File: src/rtl/card_dealer.sv
// card_dealer: deals two five-card hands of distinct codes (0..NUM_CARDS-1)
// from a single deck per request, using a free-running 16-bit Galois LFSR
// with rejection sampling. Slots fill in order a1..a5, b1..b5.
module card_dealer #(
  parameter logic [15:0] LFSR_SEED = 16'hACE1,
  parameter int unsigned NUM_CARDS = 52
) (
  input  logic       clk,
  input  logic       rst_n,
  input  logic       deal,
  output logic [5:0] a1,
  output logic [5:0] a2,
  output logic [5:0] a3,
  output logic [5:0] a4,
  output logic [5:0] a5,
  output logic [5:0] b1,
  output logic [5:0] b2,
  output logic [5:0] b3,
  output logic [5:0] b4,
  output logic [5:0] b5,
  output logic       valid,
  output logic       busy,
  output logic [3:0] dealt_cnt
);

  // An all-zero seed would lock the LFSR; fall back to 1.
  localparam logic [15:0] SeedEff  = (LFSR_SEED == 16'h0000) ? 16'h0001 : LFSR_SEED;
  localparam logic [15:0] Taps     = 16'hB400;
  localparam int unsigned NumSlots = 10;

  typedef enum logic [1:0] {StIdle, StClear, StDraw, StDone} state_e;

  state_e               state_q, state_d;
  logic [15:0]          lfsr_q, lfsr_d;
  logic [NUM_CARDS-1:0] used_q, used_d;
  logic [3:0]           cnt_q, cnt_d;
  logic [5:0]           slot_q [NumSlots];
  logic [5:0]           slot_d [NumSlots];
  logic                 valid_q, valid_d;

  logic [5:0]  cand;
  logic [63:0] used_ext;
  logic        in_range;
  logic        accept;

  // Candidate comes from the pre-update LFSR value; out-of-deck codes never index used_q.
  assign cand     = lfsr_q[5:0];
  assign used_ext = 64'(used_q);
  assign in_range = (32'(cand) < NUM_CARDS);
  assign accept   = in_range && !used_ext[cand];

  // LFSR advances every cycle regardless of state.
  always_comb begin
    lfsr_d = {1'b0, lfsr_q[15:1]} ^ (lfsr_q[0] ? Taps : 16'h0000);
  end

  // Next-state logic: deal sequencing, used-mask bookkeeping and slot fill.
  always_comb begin
    state_d = state_q;
    used_d  = used_q;
    cnt_d   = cnt_q;
    slot_d  = slot_q;
    valid_d = valid_q;
    unique case (state_q)
      StIdle: begin
        if (deal) state_d = StClear;
      end
      StClear: begin
        used_d  = '0;
        cnt_d   = 4'd0;
        valid_d = 1'b0;
        state_d = StDraw;
      end
      StDraw: begin
        if (accept) begin
          used_d[cand] = 1'b1;
          for (int i = 0; i < NumSlots; i++) begin
            if (cnt_q == 4'(i)) slot_d[i] = cand;
          end
          cnt_d = cnt_q + 4'd1;
          // Final card and valid land on the same edge.
          if (cnt_q == 4'(NumSlots - 1)) begin
            state_d = StDone;
            valid_d = 1'b1;
          end
        end
      end
      StDone: begin
        if (deal) begin
          state_d = StClear;
          valid_d = 1'b0;
        end
      end
      default: state_d = StIdle;
    endcase
  end

  // State registers with asynchronous active-low reset.
  always_ff @(posedge clk or negedge rst_n) begin
    if (!rst_n) begin
      state_q <= StIdle;
      lfsr_q  <= SeedEff;
      used_q  <= '0;
      cnt_q   <= 4'd0;
      slot_q  <= '{default: '0};
      valid_q <= 1'b0;
    end else begin
      state_q <= state_d;
      lfsr_q  <= lfsr_d;
      used_q  <= used_d;
      cnt_q   <= cnt_d;
      slot_q  <= slot_d;
      valid_q <= valid_d;
    end
  end

  assign a1        = slot_q[0];
  assign a2        = slot_q[1];
  assign a3        = slot_q[2];
  assign a4        = slot_q[3];
  assign a5        = slot_q[4];
  assign b1        = slot_q[5];
  assign b2        = slot_q[6];
  assign b3        = slot_q[7];
  assign b4        = slot_q[8];
  assign b5        = slot_q[9];
  assign valid     = valid_q;
  assign busy      = (state_q == StClear) || (state_q == StDraw);
  assign dealt_cnt = cnt_q;

endmodule
File: config.mk
export PLATFORM = asap7
export DESIGN_NAME = card_dealer
export DESIGN_NICKNAME = d
export VERILOG_FILES = /design/src/rtl/card_dealer.sv
export SDC_FILE = /design/constraint.sdc
export NUM_CORES = 1
export LEC_CHECK = 0
export BUFFER_PORTS_ARGS = -buffer_cell BUFx2_ASAP7_75t_R
export CAP_MARGIN = 15
export CORE_ASPECT_RATIO = 2
export CORE_MARGIN = 1
export CORE_UTILIZATION = 64
export CORNER = BC
export CTS_CLUSTER_DIAMETER = 40
export DETAILED_ROUTE_END_ITERATION = 16
export PLACE_DENSITY = 0.92
export SLEW_MARGIN = 30
export SYNTH_ARGS = -nofsm -noshare
export SYNTH_HDL_FRONTEND = slang
export SYNTH_SLANG_ARGS = --single-unit
export TNS_END_PERCENT = 5
File: constraint.sdc
# times in ps, capacitances in fF
create_clock -name clk -period 510 [get_ports clk]
set_clock_uncertainty 20 [all_clocks]
set_input_delay 76.5 -clock clk [delete_from_list [all_inputs] [get_ports clk]]
set_output_delay 76.5 -clock clk [all_outputs]
set_load 3 [all_outputs]
---- Yosys cells after proc, flatten, opt, wreduce, memory -nomap -nowiden ----
Cells that the tools add are included.
storage, ports and cells
  logic and storage cells ................. 76
  output and inout port bits .............. 66
  input port bits ......................... 3
  memories kept ........................... 0
  bits in latches ......................... 0
  bits in writable memories ............... 0
  register bits ........................... 135
  memory bits (read-only) ................. 0
cells by class
  bitwise operators ....................... 2
  order comparisons ....................... 3
  div/mod/pow operators ................... 0
  add/sub/neg operators ................... 1
  reductions and logical operators ........ 22
  shift operators ......................... 0
  multipliers ............................. 0
  equal/unequal tests ..................... 16
  mux-type cells .......................... 17
operators with widths
  cell                 count
  $pmux 52 s2          1
  $mux 52              1
  $or 52x52->52        1
  $reduce_and 3->1     11
  $eq 4x3->1 const B   4
  $mux 16              1
  $xor 15x16->16       1
  $eq 4x2->1 const B   2
  $eq 4x4->1 const B   2
  $pmux 4 s2           1
  $lt 6x7->1 const B   1
  $bmux 1 s6           1
  $demux 1 s6          1
  $ge 6x1->1 const B   1
  $lt 6x6->1 const B   1
  $mux 2               3
  $ne 2x2->1 const B   3
  $pmux 2 s3           1
  $mux 1               5
  $add 4x1->4 const B  1
  $eq 2x2->1 const B   2
  $eq 4x1->1 const B   1
  $logic_not 4->1      1
  $mux 4               1
  12 further kinds     13

---- Logic depth before layout (Yosys ltp) ----
Gate-level depths: netlist of run 1.
  word-level depth ........................ 7
  gate-level depth with buffers ........... 12
  mapped depth without buffers ............ 8

---- Worst setup path after synthesis of run 1 ----
OpenSTA, ideal clock, no wires.
  kind .................................... reg2reg
  start ................................... reg lfsr_q[0]
  end ..................................... reg used_q[50]
  required time ........................... 474.6 ps
  setup slack ............................. 213.1 ps
  clock period less this slack ............ 296.9 ps
  stages on the path, launching flop included .. 13
  arrival ................................. 261.5 ps
  library setup time ...................... 15.4 ps
  path buffers ............................ 4
  cells stage by stage .................... DFFASRHQNx1 > BUFx6f > INVx4 > BUFx2 > NAND2x1 > OA211x2 > OR4x1 > AO22x1 > OR3x1 > BUFx6f > BUFx6f > OR4x1 > AOI21x1
between the ends
  word-level cells in the longest chain between the ends .. 7
  elaborated cells on any way between the ends .. 15
  those cells by class .................... order compare: 3; eq/ne: 1; mux: 6; bitwise: 1; reduce/logical: 4
RTL lines
  item                                                                   line  source
  start: declaration                                                     34    logic [15:0] lfsr_q, lfsr_d;
  start signal: assignment                                               109   lfsr_q <= lfsr_d;
  $lt 6x7->1 (implied by the code) / $ge 6x1->1 (equally long branches)  76    used_d[cand] = 1'b1;
  $logic_and 1x1->1 (implied by the code)                                76
  $mux 1 (implied by the code)                                           76
  $demux 1 s6                                                            76
  $or 52x52->52 (no source line)                                         n/a
  $mux 52                                                                75    if (accept) begin
  $pmux 52 s2                                                            64    unique case (state_q)
  end signal: assignment                                                 110   used_q <= used_d;
  end: declaration                                                       35    logic [NUM_CARDS-1:0] used_q, used_d;
Several ways; a longest one is shown, not always the timed one. The select of a mux whose other input is x is not followed.
A chain may end at the register's enable or synchronous reset.

---- Final worst setup path of run 1 ----
  start ................................... reg lfsr_q[2]
  end ..................................... reg used_q[51]
The elaborated chain is that of the path after synthesis.

==> summary.txt, run 1 <==
Clocking
  – Worst-Skew Late Latency: 63 ps
  – Cells resized by post-CTS repair: 0
  – Clk root buf: BUFx4
  – TritonCTS clock tree: built
  – Clk sink count: 135
  – CTS H-tree lvls: 4
  – Post CTS Setup Buffer Count: 0
  – Hold-fix buffers, CTS: 0
  – CTS max path bufs: 2
  – Cts bufs inserted: 17
  – Clk slew on worst S/H paths: 11 ps

Critical path
  – Crit-path max cell delay: 64 ps
  – Top delay family on crit path: simple AND/OR/NAND/NOR gates
  – Crit path top cell by count: OR4x1
  – Buf/Inv on CP: 2
  – Worst path arrival time: 460 ps
  – Worst reg2reg path startpoint: lfsr_q[2]
  – WP data required: 536 ps
  – Crit-path cells: INVx1, AND2x2, AO33x2, OA211x2, OR4x1, OR3x2, BUFx3, OR4x1, AOI21x1
  – CP startpoint kind: register
  – Crit path from: lfsr_q[2]
  – Crit path max fanout: 32
  – CP Capture Type: register
  – WS Path Type: reg -> reg
  – FF-to-FF setup slack: 76 ps
  – CP max stage cell: DFFASRHQNx1
  – R2R cell count: 9
  – R2R Path End: used_q[51]

Logic synthesis
  – Top cell type's share of synthesized area: 53.07%
  – Ys flop type: DFFASRHQNx1
  – Syn Area/Cell: 0.1484 µm²
  – Synth Instances: 650
  – XOR/XNOR Fraction of Synth Area: 0.6653%
  – Simple-Gate Fraction of Synth Area: 20.14%
  – Post-synthesis adder-cell area fraction: 0%
  – Synth warnings: 1
  – Yosys cell types: 28
  – Synth Cell Area: 96.43 µm²
  – Largest family of logic cells by synthesized area: simple AND/OR/NAND/NOR gates
  – Synth area leaders: DFFASRHQNx1 (53%), OR3x1 (12%), OA21x2 (6.7%), AOI21x1 (6.3%), INVx1 (4.4%)
  – Compound-cell area share of the yosys netlist: 17.51%
  – Async SR Flop Fraction: 100.0%
  – Synth area leader: DFFASRHQNx1
  – Seq/Total Area, Yosys: 53.07%
  – Count leader, synth: DFFASRHQNx1
  – Commonest cells in the netlist: DFFASRHQNx1 (135), OR3x1 (127), INVx1 (98), OA21x2 (63), AOI21x1 (52)
  – FF+latch count, synth: 135

Timing
  – WHS: 4.066 ps
  – RSZ-0062 raised after global routing: false
  – Final worst-path cycle share: 85.11%
  – Top achievable clock speed: 2304 MHz
  – Fin. max-slew vios: 0
  – Worst-Margin Slew: 204.5 ps
  – Min cycle time layout: 434.1 ps
  – TNS Setup: 0 ps
  – Slew margin rel.: 36.09%
  – Final hold violations: 0
  – Final setup vio count: 0

Layout
  – Final instance area: 113.6 µm²
  – Final core occ: 77.28%
  – Share of layout cells above drive strength 1: 26.71%
  – Ant diodes: 0
  – Nets: 840
  – Synthesis-to-layout area growth: 17.78%

Die
  – Die Wd: 10.68 µm
  – Core footprint: 147.0 µm²
  – Initial core utilization: 65.62%
  – Number of placement rows: 63
  – I/O Pins: 69
  – Full die area: 206.7 µm²
  – Die Ht: 19.36 µm

Route
  – Via/cell ratio: 6.986
  – Drt drc: 0
  – Wl on M2: 529 µm
  – Drt wl/cell: 2.084 µm
  – Routed wire length: 2.034 mm
  – DR WL M3: 1.185 mm
  – Vias: 6,818
  – Post-DRT Antenna Nets: 0
  – DRT iter0 DRCs: 214
  – M4 wire length: 216 µm
  – Pre-antenna DRT Iters: 4

GRT
  – Number of global-route vias before repair: 6,408
  – Global-route wire length before repair: 3.209 mm
  – Total GRT Usage: 12.46%
  – Largest net degree at the start of global routing: 54
  – Gr ovfl total: 0

Placed design
  – Buffers on Ports: 68
  – Placed cell area: 108.2 µm²
  – Gpl congestion: 0.6158
  – Dpl hpwl: 1.416 mm

Power and ir drop
  – VDD IR max: 4.585 mV
  – Cell Pwr Density: 13,250 mW/mm²
  – Leak pwr: 53.17 nW

Job
  – Max_cap viols: 0

Worst hold path
  – HP Class: in -> async

Status
  – Outcome: completed
metrics by stage:
step | std cells | power [mW] | setup slack, ps
after floorplan | 784 | 0.9554 | 213.1
after global placement | 943 | 1.063 | 101.3
after detailed placement | 944 | 1.073 | 93.46
after CTS | 976 | 1.501 | 89.42
after global routing | 976 | 1.541 | 68.41
final | 976 | 1.505 | 75.91
cells by family after synthesis:
kind of cell           count (synthesis)
flip-flops                           135
AO/OA/AOI/OAI                        153
other                                  1
AND/OR/NAND/NOR                      214
buffers and inverters                143
XOR/XNOR                               4
flip-flops by register name, indices dropped and copies added (netlist names):
| name | cells |
|---|---|
| b2 | 6 |
| state_q | 2 |
| a2 | 6 |
| a5 | 6 |
| b5 | 6 |
| b3 | 6 |
| a3 | 6 |
| used_q | 52 |
| a1 | 6 |
| b1 | 6 |
| valid | 1 |
| lfsr_q | 16 |
| a4 | 6 |
| b4 | 6 |
| dealt_cnt | 4 |
placed cells by master (no fill, tap or decap), types with 9 or more instances in the layout:
cell type	instances
AOI21x1	52
BUFx10	16
BUFx2	68
DFFASRHQNx1	135
INVx1	98
NAND2x1	44
NOR2x2	9
OA211x2	18
OA21x2	63
OR2x2	9
OR3x1	126
TIEHIx1	135
layer usage:
layer	track usage, %	share of wire, %
M2	22.65	26
M3	29.26	58
M4	3.447	11
M5	4.934	5.0
M6	0	0
M7	0	0
power by group:
part           switching, mW  internal [mW]  leakage, nW
Sequential            0.0436          0.418         14.0
Combinational          0.367          0.246         34.2
Clock                  0.167          0.263         4.93
Total                  0.578          0.927         53.2
final cells by class:
cell class	instances	area [µm²]
Sequential cell	135	51.18
Tie cell	135	5.905
Inverter	100	4.432
Clock buffer	24	4.666
Multi-Input combinational cell	371	36.96
Fill cell	587	33.39
Timing Repair Buffer	77	6.051
Clock inverter	8	0.7144
Tap cell	126	3.674
worst max-delay path by stage:
| stage | to | slack [ps] | cells after the start |
|---|---|---|---|
| 5_1_grt | used_q[51] | 68 | 9 |
| 3_3_place_gp | used_q[49] | 101 | 9 |
| 6_report | used_q[51] | 76 | 9 |
| 4_1_cts | used_q[51] | 89 | 9 |
| 2_1_floorplan | used_q[50] | 213 | 12 |
| 3_5_place_dp | used_q[49] | 93 | 9 |
Note: power is estimated with default switching activity, not from simulation.
==> inputs of run 2 (changes only) <==
==> constraint.sdc (replaced) <==
# times in ps, capacitances in fF
create_clock -name clk -period 510 [get_ports clk]
set_clock_uncertainty 20 [all_clocks]
set_input_delay 102 -clock clk [delete_from_list [all_inputs] [get_ports clk]]
set_output_delay 102 -clock clk [all_outputs]
set_load 3 [all_outputs]
==> run 2 against run 1 <==
Against the previous run: maximum frequency is 0.57% higher; worst setup slack improved by 2.5 ps; clock power is 3% lower; wire length increased by 1.6%; first-iteration DRC count down 27%; register-to-register slack improved by 2 ps; hold slack improved by 5.9 ps; global-route usage is 0.086 points higher; largest power group unchanged.
==> summary.txt, run 2 (synthesis results as in run 1) <==
Critical path
  – WS Path Type: reg -> reg
  – Crit path max fanout: 91
  – CP Capture Type: register
  – Worst path arrival time: 457 ps
  – WP data required: 536 ps
  – CP startpoint kind: register

Layout
  – Most flop-heavy register: used_q
  – Synthesis-to-layout area growth: 17.30%
  – Share of layout cells above drive strength 1: 26.45%
  – Largest register FFs: 52
  – Fillers: 613
  – Top flop regs: used_q x52, lfsr_q x16
  – Nets: 837
  – Ant diodes: 0
  – Area of the multi-input gates: 36.96 µm²
  – Most frequent cells in the layout: DFFASRHQNx1 (135), TIEHIx1 (135), OR3x1 (126), INVx1 (98), BUFx2 (67)
  – Reg area: 51.18 µm²

Power and ir drop
  – Sequential power share: 31.0%
  – Int Power: 901.8 µW
  – Sw power: 589.3 µW
  – Clock power share: 27.9%
  – VDD IR max: 4.664 mV
  – Leak pwr: 52.51 nW
  – Sw Share: 39.52%
  – Combinational power share: 41.0%
  – Cell Pwr Density: 13,180 mW/mm²

Die
  – I/O Pins: 69
  – Die Wd: 10.68 µm
  – Full die area: 206.7 µm²
  – Initial core utilization: 65.62%
  – Die Ht: 19.36 µm
  – Core footprint: 147.0 µm²
  – Number of placement rows: 63

Timing
  – Slew margin rel.: 43.76%
  – Final hold violations: 0
  – TNS Setup: 0 ps
  – RSZ-0062 raised after global routing: false
  – Min cycle time layout: 431.6 ps
  – Final setup vio count: 0
  – Final worst-path cycle share: 84.63%
  – Min setup slack post-route: 78.37 ps
  – Top achievable clock speed: 2317 MHz
  – Fin. max-slew vios: 0
  – Worst-Margin Slew: 180.0 ps

GRT
  – Number of global-route vias before repair: 6,485
  – Gr ovfl total: 0
  – Total GRT Usage: 12.55%
  – Largest net degree at the start of global routing: 92
  – Global-route wire length before repair: 3.222 mm

Job
  – Max_cap viols: 0

Status
  – Outcome: completed

Clocking
  – Worst-Skew Late Latency: 63 ps
  – TritonCTS clock tree: built
  – Cts bufs inserted: 17
  – CTS max path bufs: 2
  – Clk root buf: BUFx4
  – Post CTS Setup Buffer Count: 0
  – Cells resized by post-CTS repair: 0
  – Clk sink count: 135
  – Hold-fix buffers, CTS: 0
  – CTS H-tree lvls: 4
  – Clk slew on worst S/H paths: 12 ps

Placed design
  – Gpl congestion: 0.6097
  – Dpl hpwl: 1.457 mm
  – Buffers on Ports: 68
  – DP Worst Slack: 121.9 ps

Route
  – Drt drc: 0
  – Drt wl/cell: 2.124 µm
  – Post-DRT Antenna Nets: 0
  – Vias: 6,818
  – Pre-antenna DRT Iters: 4
  – Routed wire length: 2.067 mm
  – DRT iter0 DRCs: 156
  – Via/cell ratio: 7.007

Worst hold path
  – HP Class: reg -> reg
[run 2: final timing paths]
kind,startpoint,end,slack [ps],cells past startpoint
max in group asynchronous,rst_n,b3[3],312,2
worst max register to register,lfsr_q[2],used_q[48],78,9
min in group asynchronous,rst_n,lfsr_q[12],45,1
worst max-delay path,lfsr_q[2],used_q[48],78,9
worst min register to register,lfsr_q[6],lfsr_q[5],10,1
worst min-delay path,lfsr_q[6],lfsr_q[5],10,1
[run 2: layer usage]
| layer | GRT usage [%] | wire length (µm) | vias up |
|---|---|---|---|
| M1 | - | - | 2390 |
| M2 | 22.61 | 540 | 3731 |
| M3 | 29.99 | 1225 | 594 |
| M4 | 3.108 | 211 | 101 |
| M5 | 4.774 | 87 | 2 |
| M6 | 0 | 2 | 0 |
| M7 | 0 | 0 | - |
[run 2: power by group through the flow]
stage / clock, mW / sequential [mW] / combinational (mW)
after detailed placement: 0 / 0.468 / 0.606
after floorplan: 0 / 0.452 / 0.503
after CTS: 0.415 / 0.462 / 0.609
after global placement: 0 / 0.466 / 0.596
final: 0.416 / 0.463 / 0.612
after global routing: 0.428 / 0.466 / 0.632
[run 2: per-stage QoR]
stage / power, mW / hold slack [ps] / std cells / util, % / cell area [µm²]
floorplan: 0.9554 / 10.83 / 784 / - / 102.3
finish: 1.491 / 9.922 / 973 / 76.96 / 113.1
global route: 1.526 / 10.13 / 973 / 76.96 / 113.1
CTS: 1.487 / 8.625 / 973 / 76.96 / 113.1
global placement: 1.062 / 11.66 / 941 / 73.32 / 107.8
detailed placement: 1.074 / 11.38 / 941 / 73.32 / 107.8
[run 2: layout make-up]
class	instances	share of cell area [%]
clock buffer	20	3.596
clock inverter	12	1.134
inverter	100	3.919
multi-input combinational	371	32.68
sequential	135	45.24
tap	126	3.248
tie	135	5.220
timing repair buffer	74	4.963
[run 2: worst max-delay path, cell delays in order, from the launching register on]
cell         delay [ps]
DFFASRHQNx1          64
INVx1                54
AND2x2               36
AO33x2               31
OA211x2              22
OR4x1                26
OR3x2                27
BUFx6f               22
OR4x1                49
AOI21x1              11
==> inputs of run 3 (changes only) <==
--- a/config.mk
+++ b/config.mk
@@ -9,11 +9,11 @@
 export CAP_MARGIN = 15
 export CORE_ASPECT_RATIO = 2
 export CORE_MARGIN = 1
-export CORE_UTILIZATION = 64
+export CORE_UTILIZATION = 60
 export CORNER = BC
 export CTS_CLUSTER_DIAMETER = 40
 export DETAILED_ROUTE_END_ITERATION = 16
-export PLACE_DENSITY = 0.92
+export PLACE_DENSITY = 0.87
 export SLEW_MARGIN = 30
 export SYNTH_ARGS = -nofsm -noshare
 export SYNTH_HDL_FRONTEND = slang
==> constraint.sdc (replaced) <==
# times in ps, capacitances in fF
create_clock -name clk -period 440 [get_ports clk]
set_clock_uncertainty 20 [all_clocks]
set_input_delay 88 -clock clk [delete_from_list [all_inputs] [get_ports clk]]
set_output_delay 88 -clock clk [all_outputs]
set_load 3 [all_outputs]
==> run 3 against run 2 <==
Against the previous run: non-clock buffer count rose by 7; clock power increased by 11%; largest power group unchanged; total power up 14%; maximum frequency rose by 12%; critical path type unchanged; wire length is 8.7% lower; global-route usage is 1.7 points lower; hold slack worse by 2.4 ps; combinational power increased by 16%; sequential power grew 15%; first-iteration DRC count is 24% higher.
==> summary.txt, run 3 (synthesis results as in run 1) <==
Die
  – Die Ht: 19.93 µm
  – Full die area: 218.5 µm²
  – Die Wd: 10.96 µm
  – Initial core utilization: 60.73%
  – Core footprint: 158.8 µm²
  – Number of placement rows: 66
  – I/O Pins: 69

Critical path
  – Worst reg2reg path startpoint: lfsr_q[1]
  – Crit-path max cell delay: 62 ps
  – Top delay family on crit path: simple AND/OR/NAND/NOR gates
  – WP data required: 466 ps
  – Worst path arrival time: 412 ps
  – CP max stage cell: DFFASRHQNx1
  – R2R cell count: 9
  – FF-to-FF setup slack: 54 ps
  – WS Path Type: reg -> reg
  – R2R Path End: a4[1]
  – Buf/Inv on CP: 2
  – CP Capture Type: register
  – Crit-path cells: INVx2, AND2x2, AO33x2, OA211x2, OR4x1, OR3x2, BUFx6f, NOR2x2, OA21x2
  – CP startpoint kind: register
  – Crit path max fanout: 36

Power and ir drop
  – Sw power: 660.9 µW
  – VDD IR max: 5.795 mV
  – Sw Share: 38.76%
  – Combinational power share: 41.6%
  – Int Power: 1.044 mW
  – Leak pwr: 53.61 nW
  – Sequential power share: 31.3%
  – Clock power share: 27.1%
  – Cell Pwr Density: 14,970 mW/mm²

Route
  – Post-DRT Antenna Nets: 0
  – Vias: 6,735
  – DR WL M3: 996 µm
  – Drt wl/cell: 1.916 µm
  – M4 wire length: 251 µm
  – Routed wire length: 1.887 mm
  – Drt drc: 0
  – Wl on M2: 581 µm
  – Via/cell ratio: 6.838
  – DRT iter0 DRCs: 193
  – Pre-antenna DRT Iters: 4

GRT
  – Number of global-route vias before repair: 5,984
  – Largest net degree at the start of global routing: 42
  – Total GRT Usage: 10.80%
  – Gr ovfl total: 0
  – Global-route wire length before repair: 3.019 mm

Layout
  – Synthesis-to-layout area growth: 18.08%
  – Most frequent cells in the layout: DFFASRHQNx1 (135), TIEHIx1 (135), OR3x1 (126), INVx1 (98), BUFx2 (68)
  – Final instance area: 113.9 µm²
  – Share of layout cells above drive strength 1: 26.96%
  – Top flop regs: used_q x52, lfsr_q x16
  – Fillers: 738
  – Largest register FFs: 52
  – Ant diodes: 0
  – Most flop-heavy register: used_q
  – Nets: 844

Timing
  – Top achievable clock speed: 2593 MHz
  – Worst-Margin Slew: 134.4 ps
  – Final worst-path cycle share: 87.65%
  – Final hold violations: 0
  – Fin. max-slew vios: 0
  – Slew margin rel.: 57.99%
  – Final setup vio count: 0
  – Min cycle time layout: 385.6 ps
  – RSZ-0062 raised after global routing: false
  – TNS Setup: 0 ps

Clocking
  – CTS H-tree lvls: 4
  – Cells resized by post-CTS repair: 0
  – Worst-Skew Late Latency: 63 ps
  – Cts bufs inserted: 17
  – Clk root buf: BUFx4
  – Clk sink count: 135
  – Clk slew on worst S/H paths: 12 ps
  – Post CTS Setup Buffer Count: 0
  – Hold-fix buffers, CTS: 0
  – CTS max path bufs: 2
  – TritonCTS clock tree: built

Placed design
  – Buffers on Ports: 68
  – Dpl hpwl: 1.323 mm
  – Placed cell area: 109.0 µm²
  – Gpl congestion: 0.5519

Worst hold path
  – Worst hold endpoint: lfsr_q[5]
  – Hold path cells: 1
  – HP Class: reg -> reg
  – Min-delay src: lfsr_q[6]

Status
  – Outcome: completed

Job
  – Max_cap viols: 0
## run 3: cell types whose count changed in the layout (fill, tap and decap cells not counted), sizes merged
cell / change
INV: -1
CKINVDC: -1
BUF: +8
## run 3: area by class of cell
class                   instances  area [µm²]  area share, %
flip-flops and latches        135       51.18          44.94
multi-input cells             371       36.96          32.46
repair buffers                 81       6.634          5.826
tie cells                     135       5.905          5.186
inverters                     100       4.432          3.892
clock buffers                  21       4.082          3.585
well taps                     132       3.849          3.380
clock inverters                10      0.8311         0.7298
## run 3: per-stage QoR
| stage | worst slack, ps | hold slack, ps | util, % | total power, mW | instances |
|---|---|---|---|---|---|
| 4_1_cts | 67.24 | 8.978 | 71.72 | 1.707 | 985 |
| 3_3_place_gp | 75.00 | 11.05 | 68.42 | 1.234 | 953 |
| 2_1_floorplan | 143.1 | 10.83 | - | 1.107 | 784 |
| 5_1_grt | 50.98 | 9.405 | 71.72 | 1.751 | 985 |
| 6_report | 54.36 | 7.520 | 71.72 | 1.705 | 985 |
| 3_5_place_dp | 68.12 | 11.04 | 68.62 | 1.247 | 954 |
## run 3: power by group through the flow
stage / clock network (mW) / logic [mW] / registers, mW
final: 0.462 / 0.709 / 0.534
after global routing: 0.477 / 0.736 / 0.538
after CTS: 0.464 / 0.709 / 0.534
after detailed placement: 0 / 0.707 / 0.541
after global placement: 0 / 0.697 / 0.538
after floorplan: 0 / 0.583 / 0.524
## run 3: how the worst max path moves through the flow
stage          cells after the start  startpoint  slack [ps]         end
6_report                           9   lfsr_q[1]          54       a4[1]
5_1_grt                            9   lfsr_q[1]          51       a4[1]
4_1_cts                            9   lfsr_q[1]          67  used_q[27]
3_5_place_dp                       9   lfsr_q[1]          68  used_q[27]
3_3_place_gp                       9   lfsr_q[1]          75  used_q[26]
2_1_floorplan                     12   lfsr_q[0]         143  used_q[50]
## run 3: per-layer routing
metal  up-vias  GRT usage, %  share of wire, %
M7           -             0                 0
M6           0             0                 0
M5           0         2.909               3.0
M4          68         3.122                13
M3         563         22.92                53
M2        3701         23.79                31
M1        2403             -                 -
